[src/rtl/cpu31_pkg.sv]
// Shared types and constants for the fetch stage: fetch FSM states, buffer entry layout,
// default reset vector and the NOP encoding presented while nothing has been fetched.
package cpu31_pkg;

  localparam logic [31:0] RESET_VECTOR_DFLT = 32'h0040_0000;
  localparam logic [31:0] INST_NOP          = 32'h0000_0000;

  typedef enum logic [1:0] {
    S_IDLE,
    S_REQ,
    S_WAIT,
    S_FULL
  } fetch_state_e;

  typedef struct packed {
    logic [31:0] pc;
    logic [31:0] inst;
  } fetch_entry_t;

  function automatic logic [31:0] pc_next(input logic [31:0] pc);
    return pc + 32'd4;
  endfunction

endpackage

[src/rtl/fetch_buffer.sv]
// Small FIFO of {pc, inst} entries between instruction memory and the controller.
// Flush wins over push and pop in the same cycle; the head is read combinationally.
module fetch_buffer
  import cpu31_pkg::*;
#(
  parameter int          DEPTH    = 2,
  parameter logic [31:0] RESET_PC = RESET_VECTOR_DFLT
) (
  input  logic                     clk,
  input  logic                     rst,
  input  logic                     push,
  input  logic                     pop,
  input  logic                     flush,
  input  fetch_entry_t             wr_entry,
  output fetch_entry_t             head,
  output logic [$clog2(DEPTH):0]   count,
  output logic                     full,
  output logic                     empty
);

  localparam int AW = $clog2(DEPTH);

  fetch_entry_t   mem [DEPTH];
  logic [AW-1:0]  wr_ptr;
  logic [AW-1:0]  rd_ptr;
  logic           do_push;
  logic           do_pop;

  assign empty   = (count == '0);
  assign full    = (count == (AW+1)'(DEPTH));
  assign do_pop  = pop && !empty && !flush;
  // A push into a full buffer is legal only when the head leaves in the same cycle.
  assign do_push = push && !flush && (!full || do_pop);
  assign head    = mem[rd_ptr];

  always_ff @(posedge clk or posedge rst) begin
    if (rst) begin
      wr_ptr <= '0;
      rd_ptr <= '0;
      count  <= '0;
      for (int i = 0; i < DEPTH; i++) begin
        mem[i] <= '{pc: RESET_PC, inst: INST_NOP};
      end
    end else if (flush) begin
      wr_ptr <= '0;
      rd_ptr <= '0;
      count  <= '0;
    end else begin
      if (do_push) begin
        mem[wr_ptr] <= wr_entry;
        wr_ptr      <= wr_ptr + 1'b1;
      end
      if (do_pop) begin
        rd_ptr <= rd_ptr + 1'b1;
      end
      case ({do_push, do_pop})
        2'b10:   count <= count + 1'b1;
        2'b01:   count <= count - 1'b1;
        default: count <= count;
      endcase
    end
  end

endmodule

[src/rtl/pc_fetch_unit.sv]
// Instruction fetch stage: owns the PC, keeps one imem request in flight and buffers words
// for the controller. Optional FETCH_ALIGN_CHECK_EN adds fetch_misaligned and parks on bad targets.
//
// state  | meaning
// S_IDLE | post-reset settle cycle, or parked after a misaligned redirect
// S_REQ  | imem_req high at fetch_pc, waiting for grant
// S_WAIT | request granted, waiting for its rvalid
// S_FULL | buffer full, no slot to reserve for another request
module pc_fetch_unit
  import cpu31_pkg::*;
#(
  parameter logic [31:0] RESET_VECTOR = RESET_VECTOR_DFLT,
  parameter int          BUF_DEPTH    = 2
) (
  input  logic        clk,
  input  logic        rst,
  output logic        imem_req,
  output logic [31:0] imem_addr,
  input  logic        imem_gnt,
  input  logic        imem_rvalid,
  input  logic [31:0] imem_rdata,
  input  logic        redirect_valid,
  input  logic [31:0] PC_data_in,
  output logic [31:0] IM_instruction,
  output logic [31:0] PC_data_out,
  output logic        inst_valid,
`ifdef FETCH_ALIGN_CHECK_EN
  output logic        fetch_misaligned,
`endif
  input  logic        inst_ready
);

  localparam int CW = $clog2(BUF_DEPTH) + 1;

  fetch_state_e  state, state_nxt;
  logic [31:0]   fetch_pc, fetch_pc_nxt;
  logic [1:0]    drop_cnt, drop_cnt_nxt;
  logic [1:0]    inflight;
  logic [31:0]   redirect_pc;
  logic          misaligned_redirect;
  logic          parked;
  logic          acc_gnt;
  logic          rsp_take;
  logic          buf_push, buf_pop, buf_flush;
  logic          buf_full, buf_empty;
  logic [CW-1:0] buf_count;
  fetch_entry_t  buf_head;
  fetch_entry_t  buf_wr;

`ifdef FETCH_ALIGN_CHECK_EN
  logic misaligned_q;

  assign redirect_pc         = PC_data_in;
  assign misaligned_redirect = redirect_valid && (PC_data_in[1:0] != 2'b00);
  assign parked              = misaligned_q;
  assign fetch_misaligned    = misaligned_q;

  always_ff @(posedge clk or posedge rst) begin
    if (rst) begin
      misaligned_q <= 1'b0;
    end else if (misaligned_redirect) begin
      misaligned_q <= 1'b1;
    end
  end
`else
  assign redirect_pc         = PC_data_in & 32'hFFFF_FFFC;
  assign misaligned_redirect = 1'b0;
  assign parked              = 1'b0;
`endif

  assign acc_gnt  = imem_req && imem_gnt;
  // A response belongs to us only while something is in flight; late beats after reset are ignored.
  assign rsp_take = imem_rvalid && ((drop_cnt != 2'd0) || (state == S_WAIT));
  assign inflight = drop_cnt + {1'b0, state == S_WAIT} + {1'b0, acc_gnt} - {1'b0, rsp_take};

  assign imem_addr      = fetch_pc;
  assign inst_valid     = !buf_empty;
  assign IM_instruction = buf_head.inst;
  assign PC_data_out    = buf_head.pc;
  assign buf_wr         = '{pc: fetch_pc - 32'd4, inst: imem_rdata};

  always_comb begin
    state_nxt    = state;
    fetch_pc_nxt = fetch_pc;
    drop_cnt_nxt = drop_cnt;
    imem_req     = 1'b0;
    buf_push     = 1'b0;
    buf_flush    = 1'b0;
    buf_pop      = inst_valid && inst_ready;

    if (rsp_take && (drop_cnt != 2'd0)) begin
      drop_cnt_nxt = drop_cnt - 2'd1;
    end

    case (state)
      S_IDLE: begin
        if (!parked) begin
          state_nxt = S_REQ;
        end
      end
      S_REQ: begin
        // Hold off when the drop counter is saturated so it can never overflow.
        imem_req = !buf_full && (drop_cnt != 2'd3);
        if (acc_gnt) begin
          state_nxt    = S_WAIT;
          fetch_pc_nxt = pc_next(fetch_pc);
        end
      end
      S_WAIT: begin
        if (rsp_take && (drop_cnt == 2'd0)) begin
          buf_push = 1'b1;
          if (buf_pop || (buf_count < CW'(BUF_DEPTH - 1))) begin
            state_nxt = S_REQ;
          end else begin
            state_nxt = S_FULL;
          end
        end
      end
      S_FULL: begin
        if (buf_pop) begin
          state_nxt = S_REQ;
        end
      end
      default: state_nxt = S_IDLE;
    endcase

    if (redirect_valid) begin
      buf_flush    = 1'b1;
      buf_push     = 1'b0;
      buf_pop      = 1'b0;
      fetch_pc_nxt = redirect_pc;
      drop_cnt_nxt = inflight;
      state_nxt    = (misaligned_redirect || parked) ? S_IDLE : S_REQ;
    end
  end

  always_ff @(posedge clk or posedge rst) begin
    if (rst) begin
      state    <= S_IDLE;
      fetch_pc <= RESET_VECTOR;
      drop_cnt <= 2'd0;
    end else begin
      state    <= state_nxt;
      fetch_pc <= fetch_pc_nxt;
      drop_cnt <= drop_cnt_nxt;
    end
  end

  fetch_buffer #(
    .DEPTH    (BUF_DEPTH),
    .RESET_PC (RESET_VECTOR)
  ) u_fetch_buffer (
    .clk      (clk),
    .rst      (rst),
    .push     (buf_push),
    .pop      (buf_pop),
    .flush    (buf_flush),
    .wr_entry (buf_wr),
    .head     (buf_head),
    .count    (buf_count),
    .full     (buf_full),
    .empty    (buf_empty)
  );

endmodule

[config.mk]
export PLATFORM = ihp-sg13g2
export DESIGN_NAME = pc_fetch_unit
export DESIGN_NICKNAME = d
export VERILOG_FILES = /design/src/rtl/cpu31_pkg.sv /design/src/rtl/fetch_buffer.sv /design/src/rtl/pc_fetch_unit.sv
export SDC_FILE = /design/constraint.sdc
export NUM_CORES = 1
export LEC_CHECK = 0
export BUFFER_PORTS_ARGS = -buffer_cell sg13g2_buf_2
export CORE_MARGIN = 20
export CORE_UTILIZATION = 60
export DETAILED_ROUTE_END_ITERATION = 10
export HOLD_SLACK_MARGIN = 0.02
export PLACE_DENSITY_LB_ADDON = 0.15
export SYNTH_ARGS = -nofsm -noshare
export SYNTH_HDL_FRONTEND = slang
export SYNTH_SLANG_ARGS = --single-unit
[constraint.sdc]
create_clock -name clk -period 7.95 [get_ports clk]
set_clock_uncertainty 0.1 [all_clocks]
set_input_delay 1.1925 -clock clk [delete_from_list [all_inputs] [get_ports clk]]
set_output_delay 1.1925 -clock clk [all_outputs]
set_load 0.1 [all_outputs]
==> flow_summary.yaml, run 1 <==
final_layout:
  nNetsFinal: 1041
  layout.cells.non_filler: 971
  fillers: 971
  area_growth_pct: 19.8
  n_antenna_cell: 0
  seqCellArea_sq_um: 7940
  multi_input_area_sq_um: 6000
  drive_above_1_share: 0.227
  final_area_sq_um: 17600
global_routing:
  grt_usage: 0.0957
  gr-total-overflow: 0
  grt_pass1_wl_um: 43600
  grt_pass1_vias: 6480
  grt_max_degree: 17
  antenna_found_initial: 0
placed_design:
  place_area_sq_um: 16100
  place_congestion: 0.557
  port_buffers: 161
  place_hpwl_um: 21500
  dp_cells: 920
clocking:
  post_cts_resized: 0
  insertion_delay_ps: 370
  cts-root-buf: "buf_8"
  cts_tree: "done"
  cts_setup_buffers: 0
  cts_sinks: 162
  numCtsBuffers: 49
  ctsHtreeMaxLevel: 5
  path_clk_slew_ps: 20
  hold_buffers: 0
  clk_path_buf_depth: 3
power_and_ir_drop:
  power_leakage_nw: 515
  ir_worst_vdd_mv: 2.63
  p_int_mw: 2.08
  power_mw: 2.99
  p_seq_frac: 0.450
  p_clk_frac: 0.289
  swShare: 0.305
  power_frac_comb: 0.261
  power_switching_uw: 910
  p_per_area_nw_per_um2: 170
sta:
  rsz0062_at_grt: "false"
  final_max_slew_viol_count: 0
  hold_viol: 0
  fin_crit_ps: 3510
  drv_fanout: 1
  relSlewSlack: 0.814
  final.period_utilization: 0.441
  setup-tns-final_ps: 0
  fmax_ghz: 0.285
  setup_viol: 0
  worstMarginPinSlew_ps: 467
routing:
  postRouteAntennaNets: 0
  wl_per_cell_um: 28.8
  routed_wl_um: 27900
  drt_iter0_drc: 298
  vias: 6027
  via_per_inst: 6.21
  drc_errors: 0
  first_pass_iters: 4
synth:
  synth_top_area_cell: "dfrbpq_1"
  synth.avg_cell_area_sq_um: 19.6
  synth_area_leaders: "dfrbpq_1 54%, mux2_1 16%, a21oi_1 4.0%"
  synthCells: 747
  synth-main-ff-cell: "dfrbpq_1"
  synth_seq_area_share: 0.541
  synthesis.area_sq_um: 14700
  synthMostInstantiatedCell: "dfrbpq_1"
  ys_warn_count: 1
  ys_ff_latch: 162
  netlist_top_cells_count: "162 x dfrbpq_1, 128 x mux2_1, 76 x nor2_1"
  synth_cell_type_count: 33
  yosys.area.top_type_share: 0.541
setup_path:
  crit_type: "flop to output port"
  worstPathCellList: "buf_1 -> buf_1 -> buf_1 -> buf_1 -> buf_1 -> mux2_1 -> buf_2"
  cp_data_arrival_time_ps: 2220
  reg2regPathDepth: 8
  path_common_cell: "buf_1"
  rr_startpoint: "state[1]"
  critPathRequiredTime_ps: 6660
  critPathMaxStageDelay_ps: 280
  startpoint_type: "flop"
  reg2reg_to: "u_fetch_buffer.mem[29]"
  r2r_slack_ps: 5550
  crit_family: "buffers and inverters"
  cp_num_buf_inv: 6
  end_kind: "output port"
  worst_path_max_delay_cell: "buf_1"
  cp_max_fo: 8
min_path:
  hold_path.class: "flop to flop"
  min_from: "u_fetch_buffer.mem[35]"
  min_to: "u_fetch_buffer.mem[35]"
  hold_path_depth: 2
floorplanning:
  num_rows: 40
  dieArea_sq_um: 38600
  num_io_pins: 168
  core-area_sq_um: 23600
  initial_core_util: 0.622
  fp.dieW_um: 196
  die_y_um: 196
  tap_cells: 0
run_status:
  outcome: "complete, but fails checks"
  violations: "max-fanout violations"
flow_run:
  cap_viol_max_count: 0
-- area by class of cell --
type                            instances  share of cell area
Timing Repair Buffer                  241               0.116
Inverter                               11             0.00341
Tie cell                                4             0.00165
Clock buffer                           49              0.0856
Multi-Input combinational cell        502               0.341
Clock inverter                          2            0.000619
Sequential cell                       162               0.451
-- state kept, by name, summed over array words and instances, names as in the netlist --
signal,flops
u_fetch_buffer.mem,124
imem_addr,30
drop_cnt,2
u_fetch_buffer.count,2
u_fetch_buffer.rd_ptr,1
u_fetch_buffer.wr_ptr,1
state,2
-- how the worst max path moves through the flow --
| stage | startpoint | end | slack [ps] | cells past startpoint |
|---|---|---|---|---|
| CTS | u_fetch_buffer.rd_ptr | IM_instruction[4] | 4400 | 7 |
| global placement | imem_rvalid | u_fetch_buffer.mem[59] | 4680 | 10 |
| finish | u_fetch_buffer.rd_ptr | IM_instruction[4] | 4440 | 7 |
| global route | u_fetch_buffer.rd_ptr | IM_instruction[7] | 4290 | 7 |
| floorplan | rst | drop_cnt[0] | 3690 | 1 |
| detailed placement | imem_rvalid | u_fetch_buffer.mem[60] | 4640 | 10 |
-- worst reg2reg max path: stages (launching register included) --
cell      delay, ps
dfrbpq_1        200
nor2b_2         160
nand3_1         280
nand2b_2        240
nor2b_1         320
buf_1           240
buf_1           220
buf_1           280
mux2_1          230
-- cells in the final DEF, fill, tap and decap left out, types with 3 or more instances in the layout --
cell | synthesis | routed
buf_2 | 24 | 161
xnor2_1 | 40 | 40
nand2_1 | 45 | 45
or2_1 | 3 | 3
o21ai_1 | 41 | 41
nor2_1 | 76 | 76
nand3_1 | 14 | 14
xor2_1 | 18 | 18
nand2b_1 | 7 | 7
nand4_1 | 6 | 6
nor3_1 | 13 | 13
or3_1 | 3 | 3
nor4_2 | 5 | 5
dfrbpq_1 | 162 | 162
tielo | 1 | 4
buf_16 | 0 | 16
and3_1 | 5 | 5
a21oi_1 | 64 | 64
and4_1 | 6 | 6
inv_1 | 11 | 13
nor2b_1 | 7 | 7
buf_1 | 33 | 80
and2_1 | 7 | 7
buf_8 | 1 | 33
mux2_1 | 128 | 128
nor4_1 | 3 | 3
-- stage by stage --
stage	util	hold slack, ps	worst slack (ps)
finish	0.745	183	4440
global route	0.745	203	4290
CTS	0.745	184	4400
detailed placement	0.681	177	4640
global placement	0.681	171	4680
floorplan	-	162	3690
-- cell families (layout without fill, tap and decap cells) --
group	Yosys count	in the layout	share of synthesized area
simple gates	209	209	0.127
flops	162	162	0.541
mux	128	128	0.158
compound gates	107	107	0.0664
buf+inv	82	303	0.0497
xor+xnor	58	58	0.0574
other cells	1	4	0.000495
-- power by group through the flow --
stage / Combinational [mW] / Sequential [mW] / Clock [mW]
final: 0.780 / 1.34 / 0.863
after global routing: 0.815 / 1.36 / 0.902
after CTS: 0.787 / 1.34 / 0.869
after detailed placement: 0.783 / 1.35 / 0
after global placement: 0.775 / 1.35 / 0
after floorplan: 0.591 / 1.39 / 0
-- layer usage --
metal | part of all wire | wire, um | up-vias | global-route usage
Metal1 | - | - | 3118 | -
Metal2 | 0.54 | 15000 | 2826 | 0.237
Metal3 | 0.45 | 12600 | 83 | 0.155
Metal4 | 0.013 | 353 | 0 | 0
Metal5 | 0 | 0 | - | 0
Power figures use the tool's default switching activity.
==> inputs of run 2 (changes only) <==
ABC_AREA = 1   (was not set)
CORE_UTILIZATION = 56   (was 60)
clock period = 3.35 ns   (was 7.95 ns; I/O delays follow)
==> run 2 against run 1 <==
The run still ends with max-fanout violations unresolved. First-iteration DRC count is 4.0% lower. Setup slack worse by 4200 ps. Critical path depth is 19 higher. Hold slack better by 13 ps. Count of clock-buffer cells in the layout stayed put. Flip-flop and latch count stayed put. Critical endpoint is now imem_addr[31]. Die area is 5.1% higher. Clock power is 140% higher. Sequential power grew to 2.6 times the previous value. Cell area is 1.7% higher. Global-route usage is 0.32 points lower. Combinational power grew to 4.2 times the previous value.
==> flow_summary.yaml, run 2 <==
floorplanning:
  fp.dieW_um: 201
  num_rows: 41
  tap_cells: 0
  die_y_um: 201
  core-area_sq_um: 24900
  num_io_pins: 168
  initial_core_util: 0.585
  dieArea_sq_um: 40500
final_layout:
  drive_above_1_share: 0.208
  final_area_sq_um: 17900
  final_cell_mix: "162 x dfrbpq_1, 162 x buf_2, 109 x nand2_1"
  nNetsFinal: 1216
  n_antenna_cell: 0
  top_register: "u_fetch_buffer.mem"
  area_growth_pct: 22.7
  fillers: 1117
  largest_register_ffs: 124
synth:
  yosys.area.top_type_share: 0.545
  ys_warn_count: 1
  synthCells: 889
  synth_area_leaders: "dfrbpq_1 54%, mux2_1 7.5%, o21ai_1 5.7%"
  synth_seq_area_share: 0.545
  synthesis.area_sq_um: 14600
  synth_top_area_cell: "dfrbpq_1"
  synth.avg_cell_area_sq_um: 16.4
  synth_cell_type_count: 28
  ys_ff_latch: 162
  synthMostInstantiatedCell: "dfrbpq_1"
  synth-main-ff-cell: "dfrbpq_1"
  netlist_top_cells_count: "162 x dfrbpq_1, 110 x nand2_1, 105 x inv_1"
global_routing:
  grt_pass1_wl_um: 43900
  grt_usage: 0.0925
  grt_pass1_vias: 6918
  gr-total-overflow: 0
  grt_max_degree: 17
  antenna_found_initial: 0
sta:
  final.period_utilization: 0.924
  fmax_ghz: 0.323
  final_max_slew_viol_count: 0
  setup_viol: 0
  worstMarginPinSlew_ps: 402
  fin_crit_ps: 3100
  relSlewSlack: 0.840
  hold_viol: 0
  setup-tns-final_ps: 0
  drv_fanout: 1
setup_path:
  crit_type: "flop to flop"
  startpoint_type: "flop"
  cp_data_arrival_time_ps: 3250
  cp_max_fo: 6
  end_kind: "flop"
  critPathRequiredTime_ps: 3500
routing:
  drc_errors: 0
  drt_iter0_drc: 286
  postRouteAntennaNets: 0
  first_pass_iters: 4
  via_per_inst: 5.67
  vias: 6503
  routed_wl_um: 28100
  wl_per_cell_um: 24.5
clocking:
  cts_sinks: 162
  hold_buffers: 0
  cts_tree: "done"
  cts-root-buf: "buf_8"
  path_clk_slew_ps: 30
  numCtsBuffers: 49
  insertion_delay_ps: 370
  clk_path_buf_depth: 3
  ctsHtreeMaxLevel: 5
flow_run:
  cap_viol_max_count: 0
power_and_ir_drop:
  p_per_area_nw_per_um2: 497
  power_leakage_nw: 570
  ir_worst_vdd_mv: 10.4
placed_design:
  place_area_sq_um: 16300
  place_hpwl_um: 21800
  place_congestion: 0.568
  port_buffers: 161
run_status:
  violations: "max-fanout violations"
  outcome: "complete, but fails checks"
min_path:
  hold_path.class: "flop to flop"
-- run 2: power by group --
group	total, mW	switching (mW)	internal, mW
clock network	2.05	0.633	1.42
registers	3.54	0.206	3.33
logic	3.30	2.55	0.754
total	8.89	3.38	5.50
-- run 2: area by class of cell --
type,instances,area [sq um],share of cell area
flip-flops and latches,162,7940,0.444
multi-input cells,562,5610,0.314
repair buffers,255,2160,0.121
clock buffers,49,1500,0.0841
inverters,112,628,0.0351
tie cells,4,29.0,0.00162
clock inverters,2,10.9,0.000609
-- run 2: final timing paths --
path	cells after the start	startpoint	endpoint	slack (ps)
hold / removal	2	u_fetch_buffer.mem[127]	u_fetch_buffer.mem[127]	200
min in group asynchronous	2	rst	u_fetch_buffer.mem[5]	270
max in group asynchronous	6	rst	u_fetch_buffer.mem[43]	1930
setup / recovery	26	imem_addr[2]	imem_addr[31]	250
setup reg to reg	26	imem_addr[2]	imem_addr[31]	250
hold reg to reg	2	u_fetch_buffer.mem[127]	u_fetch_buffer.mem[127]	200
-- run 2: critical path, cell delays in order (launching register included) --
cell,delay (ps)
dfrbpq_1,240
nand2_1,110
nor2_1,100
nand2_1,120
nor2_2,100
nand2_1,130
nor2_2,100
nand2_1,90
nor2_1,100
nand2_1,110
nor2_2,90
nand2_1,90
nor2_1,110
nand2_2,90
nor2_1,120
nand2_2,100
nor2_2,80
nand2_2,90
nor3_2,130
nand3_1,170
nor2_1,140
nand2_2,100
nor2b_1,120
nand2_1,90
nand2_1,40
nand3_1,70
nand2_1,40
-- run 2: stage by stage --
stage | worst slack [ps] | instances | power (mW) | hold slack, ps | util
final | 253 | 1146 | 8.89 | 195 | 0.717
after global routing | -43.1 | 1146 | 9.22 | 188 | 0.717
after CTS | 285 | 1143 | 8.93 | 187 | 0.716
after detailed placement | 326 | 1092 | 6.87 | 186 | 0.655
after global placement | 432 | 1092 | 6.83 | 184 | 0.655
after floorplan | 228 | 892 | 6.17 | 171 | -
-- run 2: per-layer routing --
layer	GRT usage	wire length, um	vias to the layer above	part of all wire
Metal1	-	-	3548	-
Metal2	0.219	14700	2880	0.52
Metal3	0.157	13100	73	0.47
Metal4	0.000551	277	2	0.0099
Metal5	0	6	-	0.00021
-- run 2: cell families after synthesis --
logic type      Yosys count  share of synthesized area
compound gates          203                      0.131
xor+xnor                 34                     0.0339
buf+inv                 164                     0.0703
flops                   162                      0.545
mux                      60                     0.0747
other cells               1                   0.000498
simple gates            265                      0.145
-- run 2: timing repair --
item,in CTS,in global routing
gates resized for setup,0,1
endpoints found under the hold margin,0,0
setup buffers,0,3
endpoints found under the setup margin,0,7
==> inputs of run 3 (changes only) <==
CORE_MARGIN = not set   (was 20)
CORE_UTILIZATION = 40   (was 56)
==> run 3 against run 2 <==
The flow still finishes with violations (max-fanout violations). Maximum frequency is 2.8% higher. Die area rose by 26%. Sequential power about the same. Cell count increased by 0.26%. Wire length rose by 5.2%. Clock power is essentially flat. First-iteration DRC count shrank 21%. Core utilization down 22 points. Largest power group unchanged. Highest routed layer is now Metal4.
==> flow_summary.yaml, run 3 (synthesis results as in run 2) <==
run_status:
  outcome: "complete, but fails checks"
  violations: "max-fanout violations"
floorplanning:
  die_y_um: 226
  initial_core_util: 0.405
  core-area_sq_um: 36000
  dieArea_sq_um: 51000
  tap_cells: 0
  num_io_pins: 168
  num_rows: 50
  fp.dieW_um: 226
final_layout:
  fin_util: 0.498
  n_antenna_cell: 0
  nNetsFinal: 1219
  final_cell_mix: "169 x buf_2, 162 x dfrbpq_1, 110 x nand2_1"
  final_area_sq_um: 17900
  final_common_cell: "buf_2"
  area_growth_pct: 23.0
  drive_above_1_share: 0.214
  top_register: "u_fetch_buffer.mem"
  largest_register_ffs: 124
routing:
  wl_metal2_um: 15600
  top_layer_used: "Metal4"
  postRouteAntennaNets: 0
  drc_errors: 0
  drt_iter0_drc: 226
  routed_wl_um: 29600
  wl_metal4_um: 256
  dr_wl_metal3_um: 13700
  via_per_inst: 5.69
  vias: 6542
  first_pass_iters: 4
  wl_per_cell_um: 25.7
global_routing:
  gr-total-overflow: 0
  grt_pass1_vias: 7078
  grt_max_degree: 17
  grt_pass1_wl_um: 46200
  antenna_found_initial: 0
  grt_usage: 0.0772
sta:
  worstMarginPinSlew_ps: 355
  final_max_slew_viol_count: 0
  fmax_ghz: 0.332
  setup_viol: 0
  hold_slack_ps: 193
  layout_setup_ws_ps: 337
  setup-tns-final_ps: 0
  fin_crit_ps: 3010
  hold_viol: 0
  final.period_utilization: 0.900
  drv_fanout: 1
  relSlewSlack: 0.858
power_and_ir_drop:
  power_leakage_nw: 1240
  ir_worst_vdd_mv: 7.37
  p_per_area_nw_per_um2: 497
setup_path:
  cp_data_arrival_time_ps: 3170
  reg2regPathDepth: 26
  end_kind: "flop"
  path_common_cell: "nand2_1"
  startpoint_type: "flop"
  worst_path_max_delay_cell: "dfrbpq_1"
  cp_max_fo: 6
  crit_type: "flop to flop"
  critPathRequiredTime_ps: 3500
  critPathMaxStageDelay_ps: 230
clocking:
  clk_path_buf_depth: 3
  ctsHtreeMaxLevel: 5
  path_clk_slew_ps: 30
  cts_tree: "done"
  cts_sinks: 162
  insertion_delay_ps: 370
  cts-root-buf: "buf_8"
  hold_buffers: 0
  numCtsBuffers: 49
placed_design:
  port_buffers: 161
  place_hpwl_um: 23400
  preCtsSetupSlack_ps: 136
  place_congestion: 0.533
  place_area_sq_um: 16400
flow_run:
  cap_viol_max_count: 0
min_path:
  hold_path.class: "flop to flop"
  hold_path_depth: 2
[run 3: changes by cell type in the layout (fill, tap and decap cells not counted)]
cell,delta
buf_1,-5
nand2_2,-1
buf_2,+7
nor2_2,+1
buf_8,+1
nand2_1,+1
nor2_1,-1
[run 3: what timing repair did]
| action | in CTS | in global routing |
|---|---|---|
| endpoints found under the hold margin | 0 | 0 |
| endpoints found under the setup margin | 0 | 16 |
| gates resized for setup | 0 | 1 |
| setup buffers | 0 | 5 |
[run 3: area by class of cell]
| class | instances | area, sq um |
|---|---|---|
| repair buffers | 258 | 2210 |
| inverters | 112 | 628 |
| clock inverters | 2 | 10.9 |
| tie cells | 4 | 29.0 |
| flip-flops and latches | 162 | 7940 |
| fillers | 2112 | 18100 |
| multi-input cells | 562 | 5610 |
| clock buffers | 49 | 1500 |
[run 3: per-stage QoR]
step           instances  total power [mW]
4_1_cts             1144              8.98
3_3_place_gp        1093              6.89
5_1_grt             1149              9.25
2_1_floorplan        892              6.17
6_report            1149              8.90
3_5_place_dp        1093              6.91
[run 3: metal layers]
metal | GRT usage | vias to the layer above
Metal4 | 0 | 0
Metal5 | 0 | -
Metal2 | 0.186 | 2954
Metal1 | - | 3552
Metal3 | 0.129 | 36
[run 3: power breakdown]
group,internal [mW],switching (mW),total (mW)
Clock,1.42,0.629,2.05
Combinational,0.755,2.56,3.32
Sequential,3.33,0.205,3.54
[run 3: worst paths after layout]
kind | end | slack [ps] | from
setup reg to reg | imem_addr[28] | 340 | imem_addr[2]
hold reg to reg | u_fetch_buffer.mem[63] | 190 | u_fetch_buffer.mem[63]
min in group asynchronous | imem_addr[7] | 420 | rst
max in group asynchronous | imem_addr[10] | 1920 | rst
setup / recovery | imem_addr[28] | 340 | imem_addr[2]
hold / removal | u_fetch_buffer.mem[63] | 190 | u_fetch_buffer.mem[63]
[run 3: worst max-delay path, delay by kind of cell (launching register included)]
family	cells	cell delay, ps
simple gates	26	2550
flops	1	230
